**src/rtl/btn_pkg.sv**
```systemverilog
// Shared constants and helpers for the push-button conditioner (button_pulse_bank).
// Defaults assume a 100 MHz clock.
package btn_pkg;

  localparam int DEF_DEBOUNCE_CYCLES = 100000;
  localparam int DEF_HOLD_CYCLES     = 50000000;
  localparam int DEF_REPEAT_CYCLES   = 10000000;

  // Width needed to hold values 0..max_val, never less than one bit.
  function automatic int cnt_w(input int max_val);
    return (max_val < 1) ? 1 : $clog2(max_val + 1);
  endfunction

  function automatic int max_int(input int a, input int b);
    return (a > b) ? a : b;
  endfunction

endpackage

```
**src/rtl/btn_debounce_ch.sv**
```systemverilog
// One button channel: 2-FF synchroniser, debounce counter, press/release edge pulses.
// Optional hold-to-repeat press pulses when BTN_AUTOREPEAT_EN is defined.
module btn_debounce_ch
  import btn_pkg::*;
#(
  parameter int DEBOUNCE_CYCLES = DEF_DEBOUNCE_CYCLES,
  parameter int HOLD_CYCLES     = DEF_HOLD_CYCLES,
  parameter int REPEAT_CYCLES   = DEF_REPEAT_CYCLES
) (
  input  logic clk,
  input  logic rst,
  input  logic btn_in,
  output logic btn_level,
  output logic btn_press,
  output logic btn_release,
  output logic press_nxt
);

  localparam int                CNT_W   = cnt_w(DEBOUNCE_CYCLES);
  localparam logic [CNT_W-1:0]  DB_LAST = CNT_W'(DEBOUNCE_CYCLES - 1);

  logic             s1;
  logic             s2;
  logic [CNT_W-1:0] cnt;
  logic             level_d;
  logic             rise;
  logic             rel_nxt;

  assign rise    = btn_level & ~level_d;
  assign rel_nxt = level_d & ~btn_level;

  always_ff @(posedge clk or posedge rst) begin
    if (rst) begin
      s1          <= 1'b0;
      s2          <= 1'b0;
      cnt         <= '0;
      btn_level   <= 1'b0;
      level_d     <= 1'b0;
      btn_press   <= 1'b0;
      btn_release <= 1'b0;
    end else begin
      s1 <= btn_in;
      s2 <= s1;
      // Any agreement with the current level restarts the qualification window.
      if (s2 == btn_level) begin
        cnt <= '0;
      end else if (cnt == DB_LAST) begin
        btn_level <= s2;
        cnt       <= '0;
      end else begin
        cnt <= cnt + 1'b1;
      end
      level_d     <= btn_level;
      btn_press   <= press_nxt;
      btn_release <= rel_nxt;
    end
  end

`ifdef BTN_AUTOREPEAT_EN
  localparam int                HCNT_W    = cnt_w(max_int(HOLD_CYCLES, REPEAT_CYCLES));
  localparam logic [HCNT_W-1:0] HOLD_LAST = HCNT_W'(HOLD_CYCLES);
  localparam logic [HCNT_W-1:0] REP_LAST  = HCNT_W'(REPEAT_CYCLES - 1);

  logic [HCNT_W-1:0] hcnt;
  logic              rep_phase;
  logic              rep_fire;

  // Gating with the pre-edge level means a falling level can never produce a repeat
  // in the same cycle as its release pulse.
  assign rep_fire  = btn_level & (hcnt == (rep_phase ? REP_LAST : HOLD_LAST));
  assign press_nxt = rise | rep_fire;

  always_ff @(posedge clk or posedge rst) begin
    if (rst) begin
      hcnt      <= '0;
      rep_phase <= 1'b0;
    end else if (!btn_level) begin
      hcnt      <= '0;
      rep_phase <= 1'b0;
    end else if (rep_fire) begin
      hcnt      <= '0;
      rep_phase <= 1'b1;
    end else begin
      hcnt <= hcnt + 1'b1;
    end
  end
`else
  assign press_nxt = rise;
`endif

endmodule

```
**src/rtl/button_pulse_bank.sv**
```systemverilog
// N-channel push-button conditioner: clean levels plus one-cycle press/release pulses.
// Define BTN_AUTOREPEAT_EN to add hold-to-repeat press pulses.
module button_pulse_bank
  import btn_pkg::*;
#(
  parameter int N_CH            = 2,
  parameter int DEBOUNCE_CYCLES = DEF_DEBOUNCE_CYCLES,
  parameter int HOLD_CYCLES     = DEF_HOLD_CYCLES,
  parameter int REPEAT_CYCLES   = DEF_REPEAT_CYCLES
) (
  input  logic            clk,
  input  logic            rst,
  input  logic [N_CH-1:0] btn_in,
  output logic [N_CH-1:0] btn_level,
  output logic [N_CH-1:0] btn_press,
  output logic [N_CH-1:0] btn_release,
  output logic            any_press
);

  logic [N_CH-1:0] press_nxt;

  for (genvar gi = 0; gi < N_CH; gi++) begin : g_ch
    btn_debounce_ch #(
      .DEBOUNCE_CYCLES(DEBOUNCE_CYCLES),
      .HOLD_CYCLES    (HOLD_CYCLES),
      .REPEAT_CYCLES  (REPEAT_CYCLES)
    ) u_ch (
      .clk        (clk),
      .rst        (rst),
      .btn_in     (btn_in[gi]),
      .btn_level  (btn_level[gi]),
      .btn_press  (btn_press[gi]),
      .btn_release(btn_release[gi]),
      .press_nxt  (press_nxt[gi])
    );
  end

  // Registered from the same next-state terms so it lines up with btn_press.
  always_ff @(posedge clk or posedge rst) begin
    if (rst) begin
      any_press <= 1'b0;
    end else begin
      any_press <= |press_nxt;
    end
  end

endmodule
```
**config.mk**
```make
export PLATFORM = asap7
export DESIGN_NAME = button_pulse_bank
export DESIGN_NICKNAME = d
export VERILOG_FILES = /design/src/rtl/btn_pkg.sv /design/src/rtl/btn_debounce_ch.sv /design/src/rtl/button_pulse_bank.sv
export SDC_FILE = /design/constraint.sdc
export NUM_CORES = 1
export LEC_CHECK = 0
export BUFFER_PORTS_ARGS = -buffer_cell BUFx2_ASAP7_75t_R
export CORE_ASPECT_RATIO = 0.8
export CORE_UTILIZATION = 55
export CORNER = TC
export CTS_BUF_LIST = BUFx8_ASAP7_75t_R
export DETAILED_ROUTE_END_ITERATION = 8
export GPL_TIMING_DRIVEN = 1
export PLACE_DENSITY = 0.76
export SETUP_SLACK_MARGIN = 30.0
export SLEW_MARGIN = 20
export SYNTH_ARGS = -nofsm -noshare
export SYNTH_HDL_FRONTEND = slang
export SYNTH_SLANG_ARGS = --single-unit
```
**constraint.sdc**
```tcl
# times in ps, capacitances in fF
create_clock -name clk -period 450 [get_ports clk]
set_input_delay 67.5 -clock clk [delete_from_list [all_inputs] [get_ports clk]]
set_output_delay 67.5 -clock clk [all_outputs]
set_load 1 [all_outputs]
```
==> reports/metrics.csv, run 1 <==
metric,value,unit
status,finished clean,
WP data arrival,355,ps
Area contributors post-synth,"DFFASRHQNx1, OAI21x1, AND3x1, NAND2x1, OR3x1",
"final std cell area, no fill",36.48,sq um
most frequent cells in the layout,"DFFASRHQNx1, TIEHIx1, INVx1, AND3x1",
Routed WL,445,um
Max VDD drop,2024,uV
Syn Inst Count,197,
worst slew pin tran,199.0,ps
Lkg Pwr,23.14,nW
skew final,3.269,ps
root buf cell,BUFx8,
largest family of logic cells by synthesized area,simple AND/OR/NAND/NOR gates,
type of origin of the critical path,flop,
first-pass GRT wire length,756,um
#FFs+latches synth,47,
kind of critical path,reg2reg,
clock sink count,47,
post-CTS sizing,0,
worst skew pair latency,49,ps
DP Area,35.24,sq um
final setup fails,0,
total CTS buffers,5,
critical path required time,481,ps
DRC,0,
Max Cap Viol,0,
TNS Setup,0,ps
Yosys cell types,25,
Max Slew Vio Count,0,
DRT Pass-1 Iters,3,
"non-filler cells, final",298,
Clock Tree Buf Depth,2,
die area,93.21,sq um
count of hold-fix buffers inserted at cts,0,
RD Place Congestion,0.5582,
Detail Route Antenna Nets,0,
Antenna diodes,0,
Core Region,57.23,sq um
Layout area overhead,13.47,%
starting density of the core,0.5618,
Final period util,0.7215,
Adder-Cell Fraction of Synth Area,0,
HPWL after detailed placement,324.8,um
unrepaired setup endpoints after global routing,no,
crit path max fanout,12,
clock transition at the registers of the reported paths,18,ps
port bufs,10,
Power Density,4840,nW/um^2
vias in the first global route,1693,
Final Critical Period,324.7,ps
TritonCTS clock tree,done,
Design Power,176.6,uW
initial DRC count,80,
Fin. Hold Viols,0,
Routed WL per cell,1.493,um
largest net degree at the start of global routing,48,
post-synthesis compound-gate area fraction,0.09977,
postcts setup bufs,0,
Ys Warns,1,
Layout fillers,315,
total gr overflow,0,
simple-gate area share of the yosys netlist,0.2454,
XOR/XNOR Fraction of Synth Area,0.03991,
Hold WC Path Type,in2reg,
dpl cells,290,
CP endpoint kind,flop,
I/O pin cnt,11,
drt via density,6.423,
share of the synthesized area in the top cell type,0.5542,
Die H,8.838,um
biggest area consumer among synthesized cells,DFFASRHQNx1,
post-synthesis area per instance,0.1632,sq um
synthesized area,32.15,sq um
highest clock rate,3080,MHz
Rows,25,
Place WS,126.4,ps
via count,1914,
fin worst setup slack,125.3,ps
CTS H-tree lvls,2,
Global Route Usage Sum,0.06301,
Rel. slew slack,0.3781,
Die Wd,10.55,um
register area share after synthesis,0.5542,
final net count,251,
share of layout cells above drive strength 1,0.2339,
==> metrics by stage <==
stage | util | hold WS [ps]
CTS | 0.6375 | 18.61
finish | 0.6375 | 18.33
detailed placement | 0.6158 | 47.45
global route | 0.6375 | 16.99
floorplan | - | 46.63
global placement | 0.6158 | 46.65
==> cell families after synthesis <==
kind of cell,count (synthesis)
AO/OA/AOI/OAI,26
XOR/XNOR,8
buffers and inverters,31
flip-flops,47
other,1
AND/OR/NAND/NOR,84
==> layout make-up <==
class / count / area [sq um] / share of cell area
clock inverters: 2 / 0.1895 / 0.005196
multi-input cells: 118 / 12.38 / 0.3393
tie cells: 47 / 2.056 / 0.05635
repair buffers: 10 / 0.7290 / 0.01998
clock buffers: 6 / 1.050 / 0.02878
inverters: 18 / 0.8019 / 0.02198
well taps: 50 / 1.458 / 0.03997
flip-flops and latches: 47 / 17.82 / 0.4884
==> cell usage after synthesis <==
cell type / count
DFFASRHQNx1: 47
INVx1: 18
AND3x1: 17
NAND2x1: 15
OAI21x1: 15
OR3x1: 12
AND2x2: 10
BUFx2: 9
OR4x1: 9
OR2x2: 7
XOR2x2: 6
OA211x2: 5
OR5x1: 5
AND3x2: 2
AOI21x1: 2
BUFx3: 2
BUFx6f: 2
NOR2x1: 2
NOR3x1: 2
OA21x2: 2
OA31x2: 2
OR2x4: 2
XNOR2x2: 2
OR4x2: 1
TIEHIx1: 1
==> final timing paths <==
kind                                     startpoint                   end  slack (ps)  depth (start not counted)
worst max-delay path            g_ch[0].u_ch.cnt[0]  g_ch[0].u_ch.cnt[13]         125                          4
worst min-delay path                      btn_in[1]       g_ch[1].u_ch.s1          18                          1
worst max register to register  g_ch[0].u_ch.cnt[0]  g_ch[0].u_ch.cnt[13]         125                          4
worst min register to register      g_ch[0].u_ch.s1       g_ch[0].u_ch.s2          46                          1
max in group asynchronous                       rst   g_ch[0].u_ch.cnt[4]         345                          2
min in group asynchronous                       rst       g_ch[1].u_ch.s2          61                          2
==> report_power, final <==
group	internal, mW	switching, mW
logic	0.00356	0.00786
registers	0.0732	0.00200
clock network	0.0478	0.0421
==> worst max-delay path, cell delays in order, from the launching register on <==
cell,delay [ps]
DFFASRHQNx1,77
OR5x1,79
OR4x1,87
OR3x1,46
AOI21x1,14
==> state kept, by name, summed over array words and instances (netlist names) <==
register / flops
any_press: 1
g_ch.u_ch.btn_level: 2
g_ch.u_ch.btn_press: 2
g_ch.u_ch.btn_release: 2
g_ch.u_ch.cnt: 34
g_ch.u_ch.level_d: 2
g_ch.u_ch.s1: 2
g_ch.u_ch.s2: 2
==> metal layers <==
metal | up-vias | wire [um] | global-route usage
M7 | - | 0 | 0
M3 | 94 | 218 | 0.1146
M1 | 712 | - | -
M5 | 0 | 5 | 0.01475
M4 | 8 | 33 | 0.02053
M6 | 0 | 0 | 0
M2 | 1100 | 188 | 0.1594
Power figures use the tool's default switching activity.
==> run 2: changes to the inputs <==
clock period = 312 ps   (was 450 ps; I/O delays follow)
==> run 2 against run 1 <==
  * Flip-flop and latch count stayed put
  * Clock power grew 19%
  * Clock skew shrank 0.88 ps
  * Routed wire length decreased by 0.22%
  * Fmax increased by 18%
  * First-iteration DRC count is 30% lower
  * Register-to-register slack got worse by 89 ps
  * Utilization grew 0.31 points
  * Final cell count rose by 1.3%
  * Largest cell class unchanged
  * Largest power group is now registers
  * Highest routed layer unchanged
==> reports/metrics.csv, run 2 (synthesized netlist as in run 1, its figures left out) <==
metric,value,unit
status,finished clean,
DRC,0,
Rows,25,
worst skew pair latency,48,ps
type of origin of the critical path,flop,
flop2flop setup slack,36,ps
total CTS buffers,5,
initial DRC count,56,
clock sink count,47,
Hold WC Path Type,in2reg,
clock transition at the registers of the reported paths,16,ps
share of layout cells above drive strength 1,0.2421,
area of the multi-input gates,12.38,sq um
RD Place Congestion,0.5525,
Global Route Usage Sum,0.06392,
Design Power,233.1,uW
total gr overflow,0,
DRT Pass-1 Iters,3,
worst slew pin tran,204.3,ps
most frequent cells in the layout,"DFFASRHQNx1, TIEHIx1, INVx1, AND3x1",
first-pass GRT wire length,757,um
Lkg Pwr,23.58,nW
I/O pin cnt,11,
WP data arrival,307,ps
Die Wd,10.55,um
Routed WL,444,um
largest net degree at the start of global routing,48,
CTS H-tree lvls,2,
Antenna diodes,0,
Max VDD drop,2803,uV
final net count,257,
die area,93.21,sq um
Fin. Hold Viols,0,
Final Critical Period,275.7,ps
Routed WL per cell,1.470,um
kind of critical path,reg2reg,
crit path max fanout,6,
Clock Tree Buf Depth,2,
Max Cap Viol,0,
Core Region,57.23,sq um
port bufs,10,
critical path required time,343,ps
Power Density,6358,nW/um^2
TritonCTS clock tree,done,
final setup fails,0,
Final period util,0.8837,
Layout area overhead,14.01,%
highest clock rate,3627,MHz
via count,1928,
sequential standard cell area,17.82,sq um
Largest register FFs,34,
drt via density,6.384,
CP endpoint kind,flop,
Die H,8.838,um
HPWL after detailed placement,314.6,um
wl on M2,186,um
vias in the first global route,1678,
Detail Route Antenna Nets,0,
Largest Register,g_ch.u_ch.cnt,
starting density of the core,0.5618,
DR WL M4,48,um
Rel. slew slack,0.3617,
routed wl M3,200,um
post-CTS sizing,0,
root buf cell,BUFx8,
skew final,2.389,ps
Max Slew Vio Count,0,
TNS Setup,0,ps
Layout fillers,302,
unrepaired setup endpoints after global routing,no,
run 2: cell types whose count changed in the layout (fill, tap and decap cells not counted), sizes merged:
cell / change
BUF: +5
INV: -1
run 2: through the flow:
step	std cells	hold WS [ps]	setup slack, ps	util	cell area, sq um
detailed placement	293	48.18	39.15	0.6204	35.50
CTS	301	16.00	36.88	0.6390	36.57
global route	302	14.65	30.63	0.6405	36.65
global placement	293	46.77	41.72	0.6204	35.50
floorplan	243	36.42	38.52	-	34.16
finish	302	15.97	36.28	0.6405	36.65
run 2: final cells by class:
cell class / instances / area share
sequential: 47 / 0.4861
multi-input combinational: 118 / 0.3377
tie: 47 / 0.05609
tap: 50 / 0.03978
timing repair buffer: 16 / 0.03341
clock buffer: 5 / 0.02387
inverter: 18 / 0.02188
clock inverter: 1 / 0.001193
run 2: final timing paths:
check                                         start                   end  cells past startpoint
worst min-delay path                      btn_in[1]       g_ch[1].u_ch.s1                      2
max in group asynchronous                       rst  g_ch[1].u_ch.cnt[12]                      2
worst max register to register  g_ch[1].u_ch.cnt[0]  g_ch[1].u_ch.cnt[15]                      4
min in group asynchronous                       rst   g_ch[1].u_ch.cnt[5]                      2
worst max-delay path            g_ch[1].u_ch.cnt[0]  g_ch[1].u_ch.cnt[15]                      4
worst min register to register      g_ch[1].u_ch.s1       g_ch[1].u_ch.s2                      1
run 2: layer usage:
layer  global-route usage  part of all wire
M6                      0                 0
M7                      0                 0
M3                 0.1058              0.45
M2                 0.1694              0.42
M5                0.01982             0.018
M4                0.02184              0.11
run 2: report_power, final:
group / internal [mW] / switching, mW
Sequential: 0.106 / 0.00279
Clock: 0.0554 / 0.0517
Combinational: 0.00575 / 0.0116
run 2: worst max-delay path, stage by stage (launching register included):
cell,delay [ps]
DFFASRHQNx1,76
OR5x1,62
OR5x1,71
OAI21x1,19
OA211x2,29
run 2: timing repair:
action / 4_1_cts / 5_1_grt
setup buffers: 0 / 1
hold endpoints to repair: 2 / 0
endpoints found under the setup margin: 0 / 1
hold buffers: 2 / 0
==> run 3: changes to the inputs <==
clock period = 290 ps   (was 312 ps; I/O delays follow)
==> run 3 against run 2 <==
  * Final cell count is 8.6% higher
  * Fmax is 4.5% higher
  * Routed wire length is 9.7% higher
  * Combinational power is 32% higher
  * Clock skew is 0.65 ps higher
  * First-iteration DRC count is 21% lower
  * Sequential share of layout area is 3.1 points lower
==> reports/metrics.csv, run 3 (synthesized netlist as in run 1, its figures left out) <==
metric,value,unit
crit path max fanout,6,
Hold WC Path Type,in2reg,
clock transition at the registers of the reported paths,17,ps
total CTS buffers,5,
area of the multi-input gates,12.38,sq um
R2R depth,4,
first-pass GRT wire length,795,um
skew final,3.036,ps
Core Region,57.23,sq um
die area,93.21,sq um
Fin. Hold Viols,0,
dpl cells,300,
DR WL M4,45,um
Rel. slew slack,0.3805,
reg2reg start,g_ch[1].u_ch.cnt[4],
RD Place Congestion,0.5511,
share of layout cells above drive strength 1,0.3165,
CP max stage delay,69,ps
Largest register FFs,34,
Max VDD drop,2945,uV
initial DRC count,44,
CP endpoint kind,flop,
HPWL after detailed placement,331.5,um
TNS Setup,0,ps
root buf cell,BUFx8,
cell chain of the critical path,OR5x1 > OR5x1 > BUFx3 > OA211x2,
most frequent CP cell,OR5x1,
Util after Layout,0.6841,
wl on M2,197,um
Global Route Usage Sum,0.06665,
Max Slew Vio Count,0,
unrepaired setup endpoints after global routing,yes,
CP Launch Point,g_ch[1].u_ch.cnt[4],
kind of critical path,reg2reg,
Max Cap Viol,0,
final setup fails,0,
flop2flop setup slack,26,ps
total gr overflow,0,
largest net degree at the start of global routing,48,
most frequent cells in the layout,"DFFASRHQNx1, TIEHIx1, BUFx3, INVx1, AND3x1",
vias in the first global route,1749,
Clock Tree Buf Depth,2,
routed wl M3,237,um
starting density of the core,0.5618,
worst slew pin tran,198.2,ps
fin worst setup slack,26.21,ps
Detail Route Antenna Nets,0,
type of origin of the critical path,flop,
TritonCTS clock tree,done,
DRT Pass-1 Iters,2,
CTS H-tree lvls,2,
I/O pin cnt,11,
Largest Register,g_ch.u_ch.cnt,
port bufs,10,
worst skew pair latency,49,ps
WP buf/inv,1,
Final Critical Period,263.8,ps
slowest CP cell,OR5x1,
clock sink count,47,
Power Density,6845,nW/um^2
Lkg Pwr,29.20,nW
Worst R2R End,g_ch[1].u_ch.cnt[13],
"non-filler cells, final",328,
Routed WL,487,um
Die Wd,10.55,um
Routed WL per cell,1.485,um
sequential standard cell area,17.82,sq um
Die H,8.838,um
worst setup path end,g_ch[1].u_ch.cnt[13],
Place WS,19.23,ps
Rows,25,
via count,2016,
drt via density,6.146,
Layout fillers,278,
highest clock rate,3791,MHz
DRC,0,
Final period util,0.9096,
"CP delay by family, top",simple AND/OR/NAND/NOR gates,
CP Depth,4,
final net count,282,
Antenna diodes,0,
status,finished clean,
Min Hold Slack,12.30,ps
Layout area overhead,21.77,%
WP data arrival,306,ps
critical path required time,332,ps
-- run 3: cell types whose count changed in the layout (fill, tap and decap cells not counted) --
| cell | before | now |
|---|---|---|
| BUFx3 | 4 | 27 |
| BUFx6f | 0 | 2 |
| BUFx8 | 5 | 6 |
| INVx1 | 18 | 17 |
| INVx2 | 1 | 2 |
-- run 3: timing repair --
| action | CTS | global route |
|---|---|---|
| hold buffers | 2 | 0 |
| setup endpoints to repair | 10 | 11 |
| gates cloned | 0 | 0 |
| endpoints found under the hold margin | 2 | 0 |
| setup buffers | 4 | 15 |
| pin swaps | 5 | 8 |
| resized for setup | 2 | 0 |
-- run 3: worst min-delay path by stage --
stage                          from               to  slack, ps  depth (start not counted)
floorplan                 btn_in[0]  g_ch[0].u_ch.s1         33                          0
global placement    g_ch[1].u_ch.s1  g_ch[1].u_ch.s2         47                          1
detailed placement  g_ch[0].u_ch.s1  g_ch[0].u_ch.s2         47                          1
CTS                       btn_in[0]  g_ch[0].u_ch.s1         12                          2
global route              btn_in[0]  g_ch[0].u_ch.s1         11                          2
finish                    btn_in[1]  g_ch[1].u_ch.s1         12                          2
-- run 3: stage by stage --
| step | power [mW] | instance area [sq um] |
|---|---|---|
| 2_1_floorplan | 0.1351 | 34.16 |
| 3_3_place_gp | 0.1391 | 36.11 |
| 3_5_place_dp | 0.1393 | 36.11 |
| 4_1_cts | 0.2683 | 37.84 |
| 5_1_grt | 0.2767 | 39.15 |
| 6_report | 0.2680 | 39.15 |
-- run 3: area by class of cell --
cell class              count  share of cell area
well taps                  50             0.03724
clock inverters             1            0.001490
inverters                  18             0.02048
repair buffers             41             0.09013
multi-input cells         118              0.3162
flip-flops and latches     47              0.4551
tie cells                  47             0.05251
clock buffers               6             0.02682
-- run 3: metal layers --
metal / track usage / share of wire
M3: 0.1238 / 0.49
M5: 0.01567 / 0.014
M2: 0.1678 / 0.40
M7: 0 / 0
M4: 0.01966 / 0.092
M6: 0 / 0
-- run 3: worst register-to-register path, delay by kind of cell (launching register included) --
family          cells  stage delay [ps]
buf+inv             1               29
compound gates      1               30
flops               1               62
simple gates        2              136
-- run 3: report_power, final --
group | switching, mW | internal, mW
sequential | 0.00160 | 0.114
combinational | 0.0147 | 0.00822
clock | 0.0585 | 0.0713
total | 0.0748 | 0.193
